--- config.mk ---
export PLATFORM = asap7
export DESIGN_NAME = stream_pacer_fifo
export DESIGN_NICKNAME = d
export VERILOG_FILES = /design/src/rtl/stream_pacer_fifo.sv
export SDC_FILE = /design/constraint.sdc
export NUM_CORES = 1
export LEC_CHECK = 0
export ABC_AREA = 1
export ABC_CLOCK_PERIOD_IN_PS = 540
export BUFFER_PORTS_ARGS = -buffer_cell BUFx2_ASAP7_75t_R
export CORE_MARGIN = 0.75
export CORE_UTILIZATION = 25
export CORNER = WC
export CTS_BUF_LIST = BUFx8_ASAP7_75t_R BUFx16f_ASAP7_75t_R
export DETAILED_ROUTE_END_ITERATION = 8
export GPL_TIMING_DRIVEN = 0
export PLACE_DENSITY = 0.39
export SETUP_SLACK_MARGIN = 20.0
export SYNTH_ARGS = -nofsm -noshare
export SYNTH_HDL_FRONTEND = slang
export SYNTH_SLANG_ARGS = --single-unit
export TNS_END_PERCENT = 100
--- constraint.sdc ---
# times in ps, capacitances in fF
create_clock -name clk_i -period 540 [get_ports clk_i]
set_clock_uncertainty 5 [all_clocks]
set_input_delay 108 -clock clk_i [delete_from_list [all_inputs] [get_ports clk_i]]
set_output_delay 108 -clock clk_i [all_outputs]
set_load 3 [all_outputs]
--- src/rtl/stream_pacer_fifo.sv ---
// stream_pacer_fifo: valid/ready input stream buffered in a small FIFO and
// re-emitted as single-cycle enable_o strobes, with a programmable minimum
// number of idle cycles between consecutive strobes.
module stream_pacer_fifo #(
    parameter int WIDTH     = 8,
    parameter int DEPTH     = 4,
    parameter int GAP_WIDTH = 4
) (
    input  logic                       clk_i,
    input  logic                       rst_i,
    input  logic                       flush_i,
    input  logic [GAP_WIDTH-1:0]       gap_i,
    input  logic                       s_valid_i,
    output logic                       s_ready_o,
    input  logic [WIDTH-1:0]           s_data_i,
    output logic                       enable_o,
    output logic [WIDTH-1:0]           data_o,
    output logic [$clog2(DEPTH):0]     level_o
);

    localparam int AW = $clog2(DEPTH);
    localparam int LW = AW + 1;

    typedef enum logic [1:0] {
        IDLE = 2'd0,
        EMIT = 2'd1,
        GAP  = 2'd2
    } state_t;

    logic [WIDTH-1:0]     mem_q [DEPTH];
    logic [AW-1:0]        wr_ptr_q, rd_ptr_q;
    logic [LW-1:0]        count_q, count_d;
    state_t               state_q;
    // Holds the gap latched at the last pop; counts down while in GAP.
    logic [GAP_WIDTH-1:0] gap_cnt_q;
    logic                 enable_q;
    logic [WIDTH-1:0]     data_q;

    logic empty, full, push, pop_req, pop;

    assign empty = (count_q == '0);
    assign full  = (count_q == LW'(DEPTH));

    // Ready looks only at registered occupancy, so a pop never feeds ready
    // combinationally; a freed slot shows up one cycle after the pop.
    assign s_ready_o = !full && !rst_i && !flush_i;
    assign push      = s_valid_i && s_ready_o;

    // Pop decision comes from registered state/count only, so a word written
    // on this edge cannot be emitted on the same edge.
    always_comb begin
        pop_req = 1'b0;
        case (state_q)
            IDLE:    pop_req = !empty;
            EMIT:    pop_req = (gap_cnt_q == '0) && !empty;
            GAP:     pop_req = (gap_cnt_q <= GAP_WIDTH'(1)) && !empty;
            default: pop_req = 1'b0;
        endcase
    end
    assign pop = pop_req && !flush_i;

    // Next occupancy: push and pop together leave it unchanged.
    always_comb begin
        count_d = count_q;
        if (flush_i) begin
            count_d = '0;
        end else if (push && !pop) begin
            count_d = count_q + LW'(1);
        end else if (pop && !push) begin
            count_d = count_q - LW'(1);
        end
    end

    // Storage array; contents need no reset since occupancy guards reads.
    always_ff @(posedge clk_i) begin
        if (push) begin
            mem_q[wr_ptr_q] <= s_data_i;
        end
    end

    // Pointers wrap naturally at DEPTH; occupancy tracked separately.
    always_ff @(posedge clk_i or posedge rst_i) begin
        if (rst_i) begin
            wr_ptr_q <= '0;
            rd_ptr_q <= '0;
            count_q  <= '0;
        end else if (flush_i) begin
            wr_ptr_q <= '0;
            rd_ptr_q <= '0;
            count_q  <= '0;
        end else begin
            if (push) wr_ptr_q <= wr_ptr_q + AW'(1);
            if (pop)  rd_ptr_q <= rd_ptr_q + AW'(1);
            count_q <= count_d;
        end
    end

    // Pacing FSM with registered strobe/data; data only moves with a pop.
    always_ff @(posedge clk_i or posedge rst_i) begin
        if (rst_i) begin
            state_q   <= IDLE;
            gap_cnt_q <= '0;
            enable_q  <= 1'b0;
            data_q    <= '0;
        end else if (flush_i) begin
            state_q   <= IDLE;
            gap_cnt_q <= '0;
            enable_q  <= 1'b0;
        end else begin
            enable_q <= pop;
            if (pop) begin
                data_q    <= mem_q[rd_ptr_q];
                gap_cnt_q <= gap_i;
                state_q   <= EMIT;
            end else begin
                case (state_q)
                    EMIT: begin
                        if (gap_cnt_q == '0) state_q <= IDLE;
                        else                 state_q <= GAP;
                    end
                    GAP: begin
                        // Last idle cycle: behave as IDLE (pop handled above).
                        if (gap_cnt_q <= GAP_WIDTH'(1)) begin
                            gap_cnt_q <= '0;
                            state_q   <= IDLE;
                        end else begin
                            gap_cnt_q <= gap_cnt_q - GAP_WIDTH'(1);
                        end
                    end
                    default: state_q <= IDLE;
                endcase
            end
        end
    end

    assign enable_o = enable_q;
    assign data_o   = data_q;
    assign level_o  = count_q;

endmodule

# After elaboration in Yosys (flattened, before gate mapping)

Memories as Yosys holds them, arrays and structs flattened. A register that Yosys moved wholly into a read port is not among the register bits.
Cells that the tools add are included.

Register bits: 14
Memories kept: 1
Word-level logic and storage cells: 60
Output and inout port bits: 13
Bits in writable memories: 32

$add $sub $neg: 5
Equal/unequal tests: 4
Order comparisons: 1
Bitwise gates (word level): 1
Mux-type cells: 20
Reductions and logical operators: 22

Memories:

| name  | words | bits a word | read ports | clocked after Yosys merged registers in | write ports | line | source |
|---|---|---|---|---|---|---|---|
| mem_q | 4     | 8           | 1          | 1                                       | 1           | 30   | `logic [WIDTH-1:0] mem_q [DEPTH];` |

Operators by type and width:

| kind                  | count |
|---|---|
| $mux W2               | 8 |
| $mux W4               | 4 |
| $mux W3               | 3 |
| $logic_and A1 B1 Y1   | 8 |
| $logic_not A1 Y1      | 6 |
| $reduce_bool A3 Y1    | 2 |
| $add A2 B1 Y2 const B | 2 |
| $le A4 B1 Y1 const B  | 1 |
| $logic_not A4 Y1      | 1 |
| $ne A4 B4 Y1 const B  | 1 |
| $pmux W2 S2           | 1 |
| $reduce_bool A2 Y1    | 2 |
| $sub A4 B1 Y4 const B | 1 |
| $add A3 B1 Y3 const B | 1 |
| $eq A3 B3 Y1 const B  | 1 |
| $logic_not A3 Y1      | 1 |
| $mux W1               | 3 |
| $pmux W1 S3           | 1 |
| $sub A3 B1 Y3 const B | 1 |
| $eq A2 B1 Y1 const B  | 1 |
| $eq A2 B2 Y1 const B  | 1 |
| $logic_not A2 Y1      | 1 |
| $reduce_and A2 Y1     | 1 |
| $not A1 Y1            | 1 |

# Depth between registers and ports, before layout

Gate-level depths: netlist of the first run.

Word-level depth: 10
Mapped depth: 10
Mapped depth without buffers: 9

# Least setup slack after synthesis of the first run

Ideal clock, no wire load.

Path kind: register to register
Start point: register count_q[1], in the netlist level_o[1]
End point: register count_q[2], in the netlist level_o[2]
Arrival time: 362.3 ps
Data required time: 498.9 ps
Cell stages (with the launch flop): 10
Setup slack: 136.5 ps
Cells stage by stage: DFFASRHQNx1 -> NAND2x2 -> OAI21x1 -> NOR2x2 -> INVx1 -> OAI21x1 -> OAI21x1 -> NAND2x1 -> AND2x2 -> NOR2x1

Cells in the longest elaborated chain, start to end: 9
Elaborated cells between the ends (all ways): 21
Those cells by class: 2 x add/sub; 1 x eq/ne; 4 x mux; 14 x reduce/logical

Ends and longest elaborated chain:

| item                                   | line       | source |
|---|---|---|
| start, declared                        | 32         | `logic [LW-1:0] count_q, count_d;` |
| start signal, assigned                 | 94         | `count_q <= count_d;` |
| $logic_not A3 Y1                       | 41         | `assign empty = (count_q == '0);` |
| $logic_not A1 Y1                       | 54, 55, 56 |  |
| $logic_and A1 B1 Y1 (on tied branches) | 56, 55     |  |
| $pmux W1 S3                            | 53         | `case (state_q)` |
| $logic_and A1 B1 Y1                    | 60         | `assign pop = pop_req && !flush_i;` |
| $logic_not A1 Y1                       | 67         | `end else if (push && !pop) begin` |
| $logic_and A1 B1 Y1                    | 67         |  |
| $mux W3                                | 67         |  |
| $mux W3                                | 87         | `end else if (flush_i) begin` |

Several ways; a longest one is shown, not always the timed one. The select of a mux whose other input is x is not followed.
A chain may end at the register's enable or synchronous reset.

# Worst setup path after layout of the first run

Start point: register count_q[1], in the netlist level_o[1]
End point: output s_ready_o

Cells in the longest elaborated chain, start to end: 4

Ends and longest elaborated chain:

| item                             | line | source |
|---|---|---|
| $eq A3 B3 Y1                     | 42   | `assign full = (count_q == LW'(DEPTH));` |
| $logic_not A1 Y1                 | 46   | `assign s_ready_o = !full && !rst_i && !flush_i;` |
| $logic_and A1 B1 Y1 (2 in a row) | 46   |  |
| end, declared                    | 14   | `output logic s_ready_o,` |

Every way passes these cells.

==> flow_metrics.env, run 1 <==
export IMPL_crit_fanout=5
export IMPL_ios=29
export IMPL_overflow=0
export IMPL_finalSetupViolations=0
export IMPL_cts_clk_slew_worst_paths_ps=27
export IMPL_worst_slack_ps=99.5
export IMPL_pwr_density_cell_mw_per_mm2=9410
export IMPL_ys_flop_type="DFFHQNx1"
export IMPL_grt_pass1_vias=2339
export IMPL_dr_pass1_iters=2
export IMPL_wirelength_um=773
export IMPL_holdBufCountCts=0
export IMPL_num_vias=2486
export IMPL_critPathLaunchType="register"
export IMPL_ctsHtreeMaxLevel=2
export IMPL_netlist_area_um2=38.9
export IMPL_grt_util_all_layers=0.0509
export IMPL_cts_root_buf="BUFx8"
export IMPL_synth_area_leaders="DFFHQNx1 (24%), DFFASRHQNx1 (21%), AO21x1 (14%)"
export IMPL_cts_setup_buffers=0
export IMPL_post_cts_resized=0
export IMPL_slew_headroom=0.662
export IMPL_final_area_um2=45.8
export IMPL_fillers=743
export IMPL_numCtsBuffers=5
export IMPL_path_class="reg -> out"
export IMPL_leakage_nw=504
export IMPL_yosysSeqAreaShare=0.454
export IMPL_hold_viol_final=0
export IMPL_min_path_type="in -> async"
export IMPL_rsz0062_at_grt="false"
export IMPL_yosys_area_top_type_share=0.240
export IMPL_cts_tree="built"
export IMPL_grt_max_degree=23
export IMPL_start_util=0.258
export IMPL_ir_worst_vdd_uv=1620
export IMPL_post_drt_via_cell_ratio=5.78
export IMPL_first_iter_violations=56
export IMPL_post_route_period_util=0.816
export IMPL_drc_errors=0
export IMPL_synth_seq_cells=54
export IMPL_async_flop_share=0.407
export IMPL_clk_latency_ps=70
export IMPL_tns_ps=0
export IMPL_finalMaxSlewViolations=0
export IMPL_final_util=0.303
export IMPL_placed_cell_area_um2=44.4
export IMPL_core_um2=151
export IMPL_fmax_ghz=2.27
export IMPL_cap_violations=0
export IMPL_syn_inst=283
export IMPL_die_w_um=14.0
export IMPL_netlist_cell_type_count=28
export IMPL_whs_ps=44.7
export IMPL_yosys_warnings=1
export IMPL_area_delta_synth_final_pct=17.6
export IMPL_final_layout_size_suffix_gt1_frac=0.229
export IMPL_clockBufferDepth=2
export IMPL_worstPathArrival_ps=328
export IMPL_die_area_um2=195
export IMPL_diodes=0
export IMPL_synthTopCellsByCount="AO21x1 (62), NOR2x1 (38), DFFHQNx1 (32)"
export IMPL_worstPathRequired_ps=427
export IMPL_fin_nets=355
export IMPL_yosysMostFrequentCell="AO21x1"
export IMPL_placementRows=45
export IMPL_worstMarginPinSlew_ps=108
export IMPL_min_period_ps=440
export IMPL_hpwl_um=571
export IMPL_drtAntennaViolNets=0
export IMPL_avgSynthCellArea_um2=0.138
export IMPL_yosys_area_top_type="DFFHQNx1"
export IMPL_cp_end_kind="primary output"
export IMPL_cts_sinks=54
export IMPL_status="completed"
export IMPL_dieHeight_um=14.0
export IMPL_place_congestion=0.530
export IMPL_dp_worst_setup_slack_ps=98.8
export IMPL_grt_first_pass_wirelength_mm=1.22
export IMPL_portBuffers=27
export IMPL_wl_per_cell_um=1.80
==> cell usage in the layout (no fill, tap or decap), types with 2 or more instances in the layout <==
cell / n
OA21x2: 4
AO22x1: 2
AND2x2: 6
DFFASRHQNx1: 22
AOI21x1: 13
NAND3x1: 2
OAI21x1: 9
BUFx2: 32
NAND2x1: 8
NOR2x2: 3
OAI22x1: 3
AO21x2: 7
BUFx12f: 4
OR2x2: 2
BUFx6f: 5
NOR2x1: 38
INVx1: 30
AO21x1: 62
DFFHQNx1: 32
TIEHIx1: 22
AND3x1: 17
BUFx8: 5
OR3x1: 2
==> critical path: stages (launching register included) <==
cell and delay (ps):
DFFASRHQNx1 133, NAND2x2 38, OAI21x1 29, INVx1 19
BUFx2 36
==> layout make-up <==
cell class | instances | area [um2] | area share
buffer | 16 | 2.35 | 0.0513
clock buffer | 5 | 0.875 | 0.0191
clock inverter | 3 | 0.219 | 0.00478
inverter | 30 | 1.33 | 0.0290
multi-input combinational | 182 | 17.5 | 0.383
sequential | 54 | 17.7 | 0.386
tap | 90 | 2.62 | 0.0573
tie | 22 | 0.962 | 0.0210
timing repair buffer | 28 | 2.20 | 0.0481
==> path summary, 6_finish.rpt <==
kind                                          start                        to  slack [ps]  depth (start not counted)
setup / recovery             level_o[1]$_DFFE_PP0P_                 s_ready_o         100                          4
hold / removal                                rst_i    level_o[1]$_DFFE_PP0P_          45                          2
setup reg to reg           gap_cnt_q[0]$_DFFE_PP0P_  gap_cnt_q[2]$_DFFE_PP0P_         109                          8
hold reg to reg               data_o[4]$_DFFE_PP0P_     data_o[4]$_DFFE_PP0P_          78                          1
max in group asynchronous                     rst_i  gap_cnt_q[0]$_DFFE_PP0P_         409                          3
min in group clk_i                         gap_i[3]  gap_cnt_q[3]$_DFFE_PP0P_          62                          2
==> registers in the layout, indices dropped and copies added (netlist names) <==
signal / cells
rd_ptr_q: 2
gap_cnt_q: 4
level_o: 3
state_q: 2
wr_ptr_q: 2
data_o: 8
mem_q: 32
enable_o: 1
==> cells by family (layout without fill, tap and decap cells) <==
logic type / count (synthesis) / count (layout) / share of synthesized area
simple gates: 79 / 79 / 0.187
flops: 54 / 54 / 0.454
buf+inv: 46 / 82 / 0.0940
compound gates: 101 / 101 / 0.255
xor+xnor: 2 / 2 / 0.00824
other cells: 1 / 22 / 0.00112
==> where the power goes <==
part	total [W]	internal (W)	switching [W]	leakage (nW)
Clock	0.0000580	0.0000266	0.0000313	19.7
Combinational	0.000204	0.0000989	0.000105	331
Sequential	0.000169	0.000143	0.0000252	154
Total	0.000431	0.000269	0.000161	504
==> metal layers <==
layer  GRT usage  part of all wire  wire [um]  up-vias
M3        0.0886              0.44        337       60
M7             0                 0          0        -
M5        0.0180             0.027         21        0
M2         0.128              0.49        381     1387
M4        0.0148             0.043         33       20
M6             0                 0          0        0
M1             -                 -          -     1019
==> metrics by stage <==
step | std cells | total power [W]
floorplan | 304 | 0.000342
global placement | 421 | 0.000378
detailed placement | 421 | 0.000378
CTS | 429 | 0.000436
global route | 430 | 0.000452
finish | 430 | 0.000431
Power figures use the tool's default switching activity.
==> run 2: changes to the inputs <==
--- a/config.mk
+++ b/config.mk
@@ -6,7 +6,7 @@
 export NUM_CORES = 1
 export LEC_CHECK = 0
 export ABC_AREA = 1
-export ABC_CLOCK_PERIOD_IN_PS = 540
+export ABC_CLOCK_PERIOD_IN_PS = 430
 export BUFFER_PORTS_ARGS = -buffer_cell BUFx2_ASAP7_75t_R
 export CORE_MARGIN = 0.75
 export CORE_UTILIZATION = 25
==> constraint.sdc (replaced) <==
# times in ps, capacitances in fF
create_clock -name clk_i -period 430 [get_ports clk_i]
set_clock_uncertainty 5 [all_clocks]
set_input_delay 86 -clock clk_i [delete_from_list [all_inputs] [get_ports clk_i]]
set_output_delay 86 -clock clk_i [all_outputs]
set_load 3 [all_outputs]
==> run 2 against run 1 <==
Compared with the run above: register-to-register slack worse by 83 ps; clock power increased by 26%; critical endpoint is now level_o[2]$_DFFE_PP0P_; cell count rose by 5.3%; first-iteration DRC count decreased by 32%; total power grew 34%; critical path depth rose by 4; design area increased by 5.2%; sequential power grew 24%; sequential cell count is the same; worst setup slack got worse by 74 ps; count of clock-buffer cells in the layout did not move; largest cell class is now multi-input combinational cells; critical path type is now reg -> reg; die area unchanged.
==> flow_metrics.env, run 2 (synthesis gave the netlist of run 1 again) <==
export IMPL_status="completed"
export IMPL_multi_input_area_um2=17.7
export IMPL_fin_nets=378
export IMPL_overflow=0
export IMPL_leakage_nw=555
export IMPL_cts_clk_slew_worst_paths_ps=28
export IMPL_cts_sinks=54
export IMPL_drtAntennaViolNets=0
export IMPL_crit_fanout=5
export IMPL_worstMarginPinSlew_ps=92.5
export IMPL_start_util=0.258
export IMPL_place_congestion=0.530
export IMPL_worst_slack_ps=25.6
export IMPL_grt_max_degree=23
export IMPL_hpwl_um=571
export IMPL_mostFrequentLayoutCells="AO21x1 (62), BUFx2 (46), NOR2x1 (37)"
export IMPL_final_seq_area_um2=17.7
export IMPL_fillers=763
export IMPL_numCtsBuffers=5
export IMPL_cap_violations=0
export IMPL_critPathSlowestCell="DFFASRHQNx1"
export IMPL_final_layout_size_suffix_gt1_frac=0.289
export IMPL_finalMaxSlewViolations=0
export IMPL_cp_end_kind="register"
export IMPL_path_class="reg -> reg"
export IMPL_post_drt_via_cell_ratio=5.69
export IMPL_cts_root_buf="BUFx8"
export IMPL_cts_tree="built"
export IMPL_grt_pass1_vias=2385
export IMPL_grt_first_pass_wirelength_mm=1.24
export IMPL_core_um2=151
export IMPL_first_iter_violations=38
export IMPL_die_w_um=14.0
export IMPL_wl_per_cell_um=1.75
export IMPL_portBuffers=27
export IMPL_ctsHtreeMaxLevel=2
export IMPL_path_common_cell="OAI21x1"
export IMPL_fmax_ghz=2.47
export IMPL_diodes=0
export IMPL_clockBufferDepth=2
export IMPL_largest_reg_flops=32
export IMPL_path_buf_inv=0
export IMPL_pwr_density_cell_mw_per_mm2=12000
export IMPL_slew_headroom=0.711
export IMPL_wirelength_um=794
export IMPL_worstPathArrival_ps=442
export IMPL_final_common_cell="AO21x1"
export IMPL_rsz0062_at_grt="true"
export IMPL_wl_m4_um=33
export IMPL_clk_latency_ps=71
export IMPL_finalSetupViolations=0
export IMPL_worstPathRequired_ps=468
export IMPL_wl_m3_um=354
export IMPL_ios=29
export IMPL_num_vias=2577
export IMPL_post_route_period_util=0.941
export IMPL_grt_util_all_layers=0.0520
export IMPL_drc_errors=0
export IMPL_wl_m2_um=385
export IMPL_die_area_um2=195
export IMPL_cp_cell_sequence="AND2x2, AOI21x1, NOR2x2, OAI21x1, OAI21x1, NAND2x1, OAI21x1, NOR2x1"
export IMPL_placementRows=45
export IMPL_hold_viol_final=0
export IMPL_dr_pass1_iters=3
export IMPL_top_register="mem_q"
export IMPL_cp_slowest_stage_delay_ps=115
export IMPL_dp_worst_setup_slack_ps=-11.2
export IMPL_power_total_w=0.000577
export IMPL_path_delay_family="simple AND/OR/NAND/NOR gates"
export IMPL_dieHeight_um=14.0
export IMPL_area_delta_synth_final_pct=23.7
export IMPL_ir_worst_vdd_uv=2120
export IMPL_min_period_ps=404
export IMPL_min_path_type="in -> async"
export IMPL_holdBufCountCts=0
export IMPL_critPathLaunchType="register"
run 2: changes by cell type in the layout (fill, tap and decap cells not counted), moves of 2 or more:
| cell | delta |
|---|---|
| BUFx2 | +14 |
| BUFx3 | +3 |
| BUFx6f | +6 |
| INVx1 | -2 |
| INVx2 | +2 |
run 2: repair_timing:
item	4_1_cts	5_1_grt
endpoints found under the hold margin	0	0
setup buffers	11	12
setup endpoints to repair	24	24
pin swaps	5	11
resized for setup	2	8
run 2: routing by layer:
metal  global-route usage  part of all wire  vias to the layer above
M1                      -                 -                     1064
M2                  0.130              0.48                     1431
M3                 0.0918              0.45                       62
M4                 0.0148             0.042                       20
M5                 0.0180             0.026                        0
M6                      0                 0                        0
M7                      0                 0                        -
run 2: layout make-up:
class                   instances  share of cell area
plain buffers                  16              0.0506
flip-flops and latches         54               0.367
clock inverters                 3             0.00454
inverters                      30              0.0282
multi-input cells             182               0.368
clock buffers                   5              0.0182
well taps                      90              0.0545
tie cells                      22              0.0200
repair buffers                 51              0.0887
run 2: final timing paths:
path,start,end,slack [ps],depth (start not counted)
min,rst_i,level_o[1]$_DFFE_PP0P_,23,2
min reg2reg,data_o[4]$_DFFE_PP0P_,data_o[4]$_DFFE_PP0P_,78,1
min in group clk_i,gap_i[3],gap_cnt_q[3]$_DFFE_PP0P_,40,2
max,state_q[1]$_DFFE_PP0P_,level_o[2]$_DFFE_PP0P_,26,8
max in group asynchronous,rst_i,gap_cnt_q[0]$_DFFE_PP0P_,321,3
max reg2reg,state_q[1]$_DFFE_PP0P_,level_o[2]$_DFFE_PP0P_,26,8
run 2: metrics by stage:
| step | utilization | cells | TNS [ps] | hold WS, ps | instance area [um2] |
|---|---|---|---|---|---|
| 3_5_place_dp | 0.294 | 421 | -29.5 | 80.3 | 44.4 |
| 4_1_cts | 0.308 | 440 | 0 | 37.9 | 46.5 |
| 5_1_grt | 0.319 | 453 | 0 | 20.5 | 48.1 |
| 6_report | 0.319 | 453 | 0 | 22.7 | 48.1 |
| 3_3_place_gp | 0.294 | 421 | -27.2 | 79.1 | 44.4 |
| 2_1_floorplan | - | 304 | 0 | 75.9 | 39.8 |
run 2: power by group:
part	switching (W)	total (W)	internal, W
clock network	0.0000394	0.0000729	0.0000334
logic	0.000144	0.000295	0.000151
registers	0.0000289	0.000209	0.000180
total	0.000213	0.000577	0.000364
==> run 3: changes to the inputs <==
--- a/config.mk
+++ b/config.mk
@@ -15,6 +15,7 @@
 export DETAILED_ROUTE_END_ITERATION = 8
 export GPL_TIMING_DRIVEN = 0
 export PLACE_DENSITY = 0.39
+export RECOVER_POWER = 100
 export SETUP_SLACK_MARGIN = 20.0
 export SYNTH_ARGS = -nofsm -noshare
 export SYNTH_HDL_FRONTEND = slang
==> run 3 against run 2 <==
Compared with the run above: worst setup slack got worse by 5.1 ps; sequential share of layout area rose by 0.31 points; design area fell by 0.85%; maximum frequency fell by 1.3%; wire length fell by 0.13%; cell count did not move; count of clock-buffer cells in the layout did not move.
==> flow_metrics.env, run 3 (synthesis gave the netlist of run 1 again) <==
export IMPL_hold_viol_final=0
export IMPL_whs_ps=28.5
export IMPL_final_area_um2=47.7
export IMPL_num_vias=2574
export IMPL_cts_root_buf="BUFx8"
export IMPL_final_layout_size_suffix_gt1_frac=0.287
export IMPL_ios=29
export IMPL_grt_max_degree=23
export IMPL_core_um2=151
export IMPL_ff2ff_path_depth=9
export IMPL_die_w_um=14.0
export IMPL_r2r_slack_ps=20
export IMPL_clockPowerShare=0.127
export IMPL_place_congestion=0.530
export IMPL_start_util=0.258
export IMPL_rr_startpoint="level_o[0]$_DFFE_PP0P_"
export IMPL_cp_slowest_stage_delay_ps=94
export IMPL_hpwl_um=571
export IMPL_ctsHtreeMaxLevel=2
export IMPL_dieHeight_um=14.0
export IMPL_area_delta_synth_final_pct=22.7
export IMPL_critPathLaunchType="register"
export IMPL_wl_per_cell_um=1.75
export IMPL_fillers=768
export IMPL_holdBufCountCts=0
export IMPL_power_share_sequential=0.365
export IMPL_worstPathArrival_ps=474
export IMPL_grt_pass1_vias=2385
export IMPL_placed_cell_area_um2=44.4
export IMPL_worstPathRequired_ps=495
export IMPL_wl_m4_um=36
export IMPL_cts_sinks=54
export IMPL_clockBufferDepth=2
export IMPL_first_iter_violations=37
export IMPL_post_drt_via_cell_ratio=5.68
export IMPL_fmax_ghz=2.44
export IMPL_min_period_ps=410
export IMPL_cts_clk_slew_worst_paths_ps=27
export IMPL_leakage_nw=541
export IMPL_cap_violations=0
export IMPL_ir_worst_vdd_uv=2090
export IMPL_wl_m3_um=352
export IMPL_top_register="mem_q"
export IMPL_final_util=0.316
export IMPL_cts_tree="built"
export IMPL_wirelength_um=793
export IMPL_finalSetupViolations=0
export IMPL_rr_endpoint="mem_q[0][0]$_DFFE_PP_"
export IMPL_switching_share=0.369
export IMPL_portBuffers=27
export IMPL_pwr_density_cell_mw_per_mm2=12000
export IMPL_dr_pass1_iters=2
export IMPL_numCtsBuffers=5
export IMPL_pwr_share_comb=0.508
export IMPL_wl_m2_um=383
export IMPL_post_route_period_util=0.952
export IMPL_mostFrequentLayoutCells="AO21x1 (62), BUFx2 (52), NOR2x1 (37)"
export IMPL_cp_end_kind="register"
export IMPL_crit_fanout=7
export IMPL_overflow=0
export IMPL_slew_headroom=0.629
export IMPL_path_delay_family="buffers and inverters"
export IMPL_placementRows=45
export IMPL_diodes=0
export IMPL_drtAntennaViolNets=0
export IMPL_drc_errors=0
export IMPL_clk_latency_ps=71
export IMPL_worstMarginPinSlew_ps=119
export IMPL_die_area_um2=195
export IMPL_critPathSlowestCell="DFFASRHQNx1"
export IMPL_p_sw_w=0.000212
export IMPL_fin_nets=378
export IMPL_path_class="reg -> reg"
export IMPL_rsz0062_at_grt="true"
export IMPL_top_layer="M5"
export IMPL_cp_cell_sequence="BUFx6f, NAND2x2, OAI21x1, NOR2x2, AND3x1, BUFx2, BUFx2, NOR2x1, AO21x1"
export IMPL_path_common_cell="BUFx2"
export IMPL_status="completed"
export IMPL_power_internal_w=0.000361
export IMPL_finalMaxSlewViolations=0
export IMPL_largest_reg_flops=32
export IMPL_grt_util_all_layers=0.0520
export IMPL_grt_first_pass_wirelength_mm=1.24
export IMPL_path_buf_inv=3
export IMPL_final_common_cell="AO21x1"
export IMPL_min_path_type="in -> async"
run 3: cell type report:
| class | count | area [um2] | share of cell area |
|---|---|---|---|
| clock inverters | 3 | 0.219 | 0.00458 |
| tie cells | 22 | 0.962 | 0.0202 |
| clock buffers | 5 | 0.875 | 0.0183 |
| plain buffers | 16 | 2.35 | 0.0492 |
| repair buffers | 51 | 3.97 | 0.0831 |
| multi-input cells | 182 | 17.7 | 0.371 |
| inverters | 30 | 1.34 | 0.0281 |
| well taps | 90 | 2.62 | 0.0550 |
| flip-flops and latches | 54 | 17.7 | 0.370 |
run 3: through the flow:
step | instances | worst slack [ps] | setup TNS (ps) | power (W)
CTS | 440 | 14.6 | 0 | 0.000563
global placement | 421 | -11.2 | -27.2 | 0.000474
detailed placement | 421 | -11.2 | -29.5 | 0.000475
floorplan | 304 | 26.5 | 0 | 0.000429
global route | 453 | 4.74 | 0 | 0.000601
finish | 453 | 20.4 | 0 | 0.000573
run 3: how the worst max path moves through the flow:
stage                     depth (start not counted)  slack [ps]                      from                       end
after floorplan                                   9          27    level_o[1]$_DFFE_PP0P_    level_o[2]$_DFFE_PP0P_
after global placement                            8         -11  gap_cnt_q[0]$_DFFE_PP0P_  gap_cnt_q[2]$_DFFE_PP0P_
final                                             9          20    level_o[0]$_DFFE_PP0P_     mem_q[0][0]$_DFFE_PP_
after CTS                                         7          15    state_q[1]$_DFFE_PP0P_  gap_cnt_q[2]$_DFFE_PP0P_
after global routing                              9           5    level_o[0]$_DFFE_PP0P_     mem_q[0][0]$_DFFE_PP_
after detailed placement                          8         -11  gap_cnt_q[0]$_DFFE_PP0P_  gap_cnt_q[2]$_DFFE_PP0P_
run 3: power by group through the flow:
stage                     logic (W)  registers (W)  clock network [W]
after floorplan            0.000217       0.000212                  0
after global placement     0.000258       0.000216                  0
after detailed placement   0.000259       0.000216                  0
after CTS                  0.000276       0.000210          0.0000762
after global routing       0.000309       0.000212          0.0000797
final                      0.000291       0.000209          0.0000729
run 3: layer usage:
| metal | vias up | GRT usage |
|---|---|---|
| M6 | 0 | 0 |
| M2 | 1428 | 0.130 |
| M3 | 62 | 0.0918 |
| M4 | 20 | 0.0148 |
| M5 | 0 | 0.0180 |
| M1 | 1064 | - |
| M7 | - | 0 |
run 3: worst reg2reg max path, stage delays in order, from the launching register on:
cell	delay [ps]
DFFASRHQNx1	94
BUFx6f	38
NAND2x2	23
OAI21x1	28
NOR2x2	35
AND3x1	44
BUFx2	37
BUFx2	47
NOR2x1	23
AO21x1	35
run 3: timing repair:
action / in CTS / in global routing
gates resized for setup: 2 / 8
pin swaps: 5 / 11
setup buffers: 11 / 12
setup endpoints to repair: 24 / 24
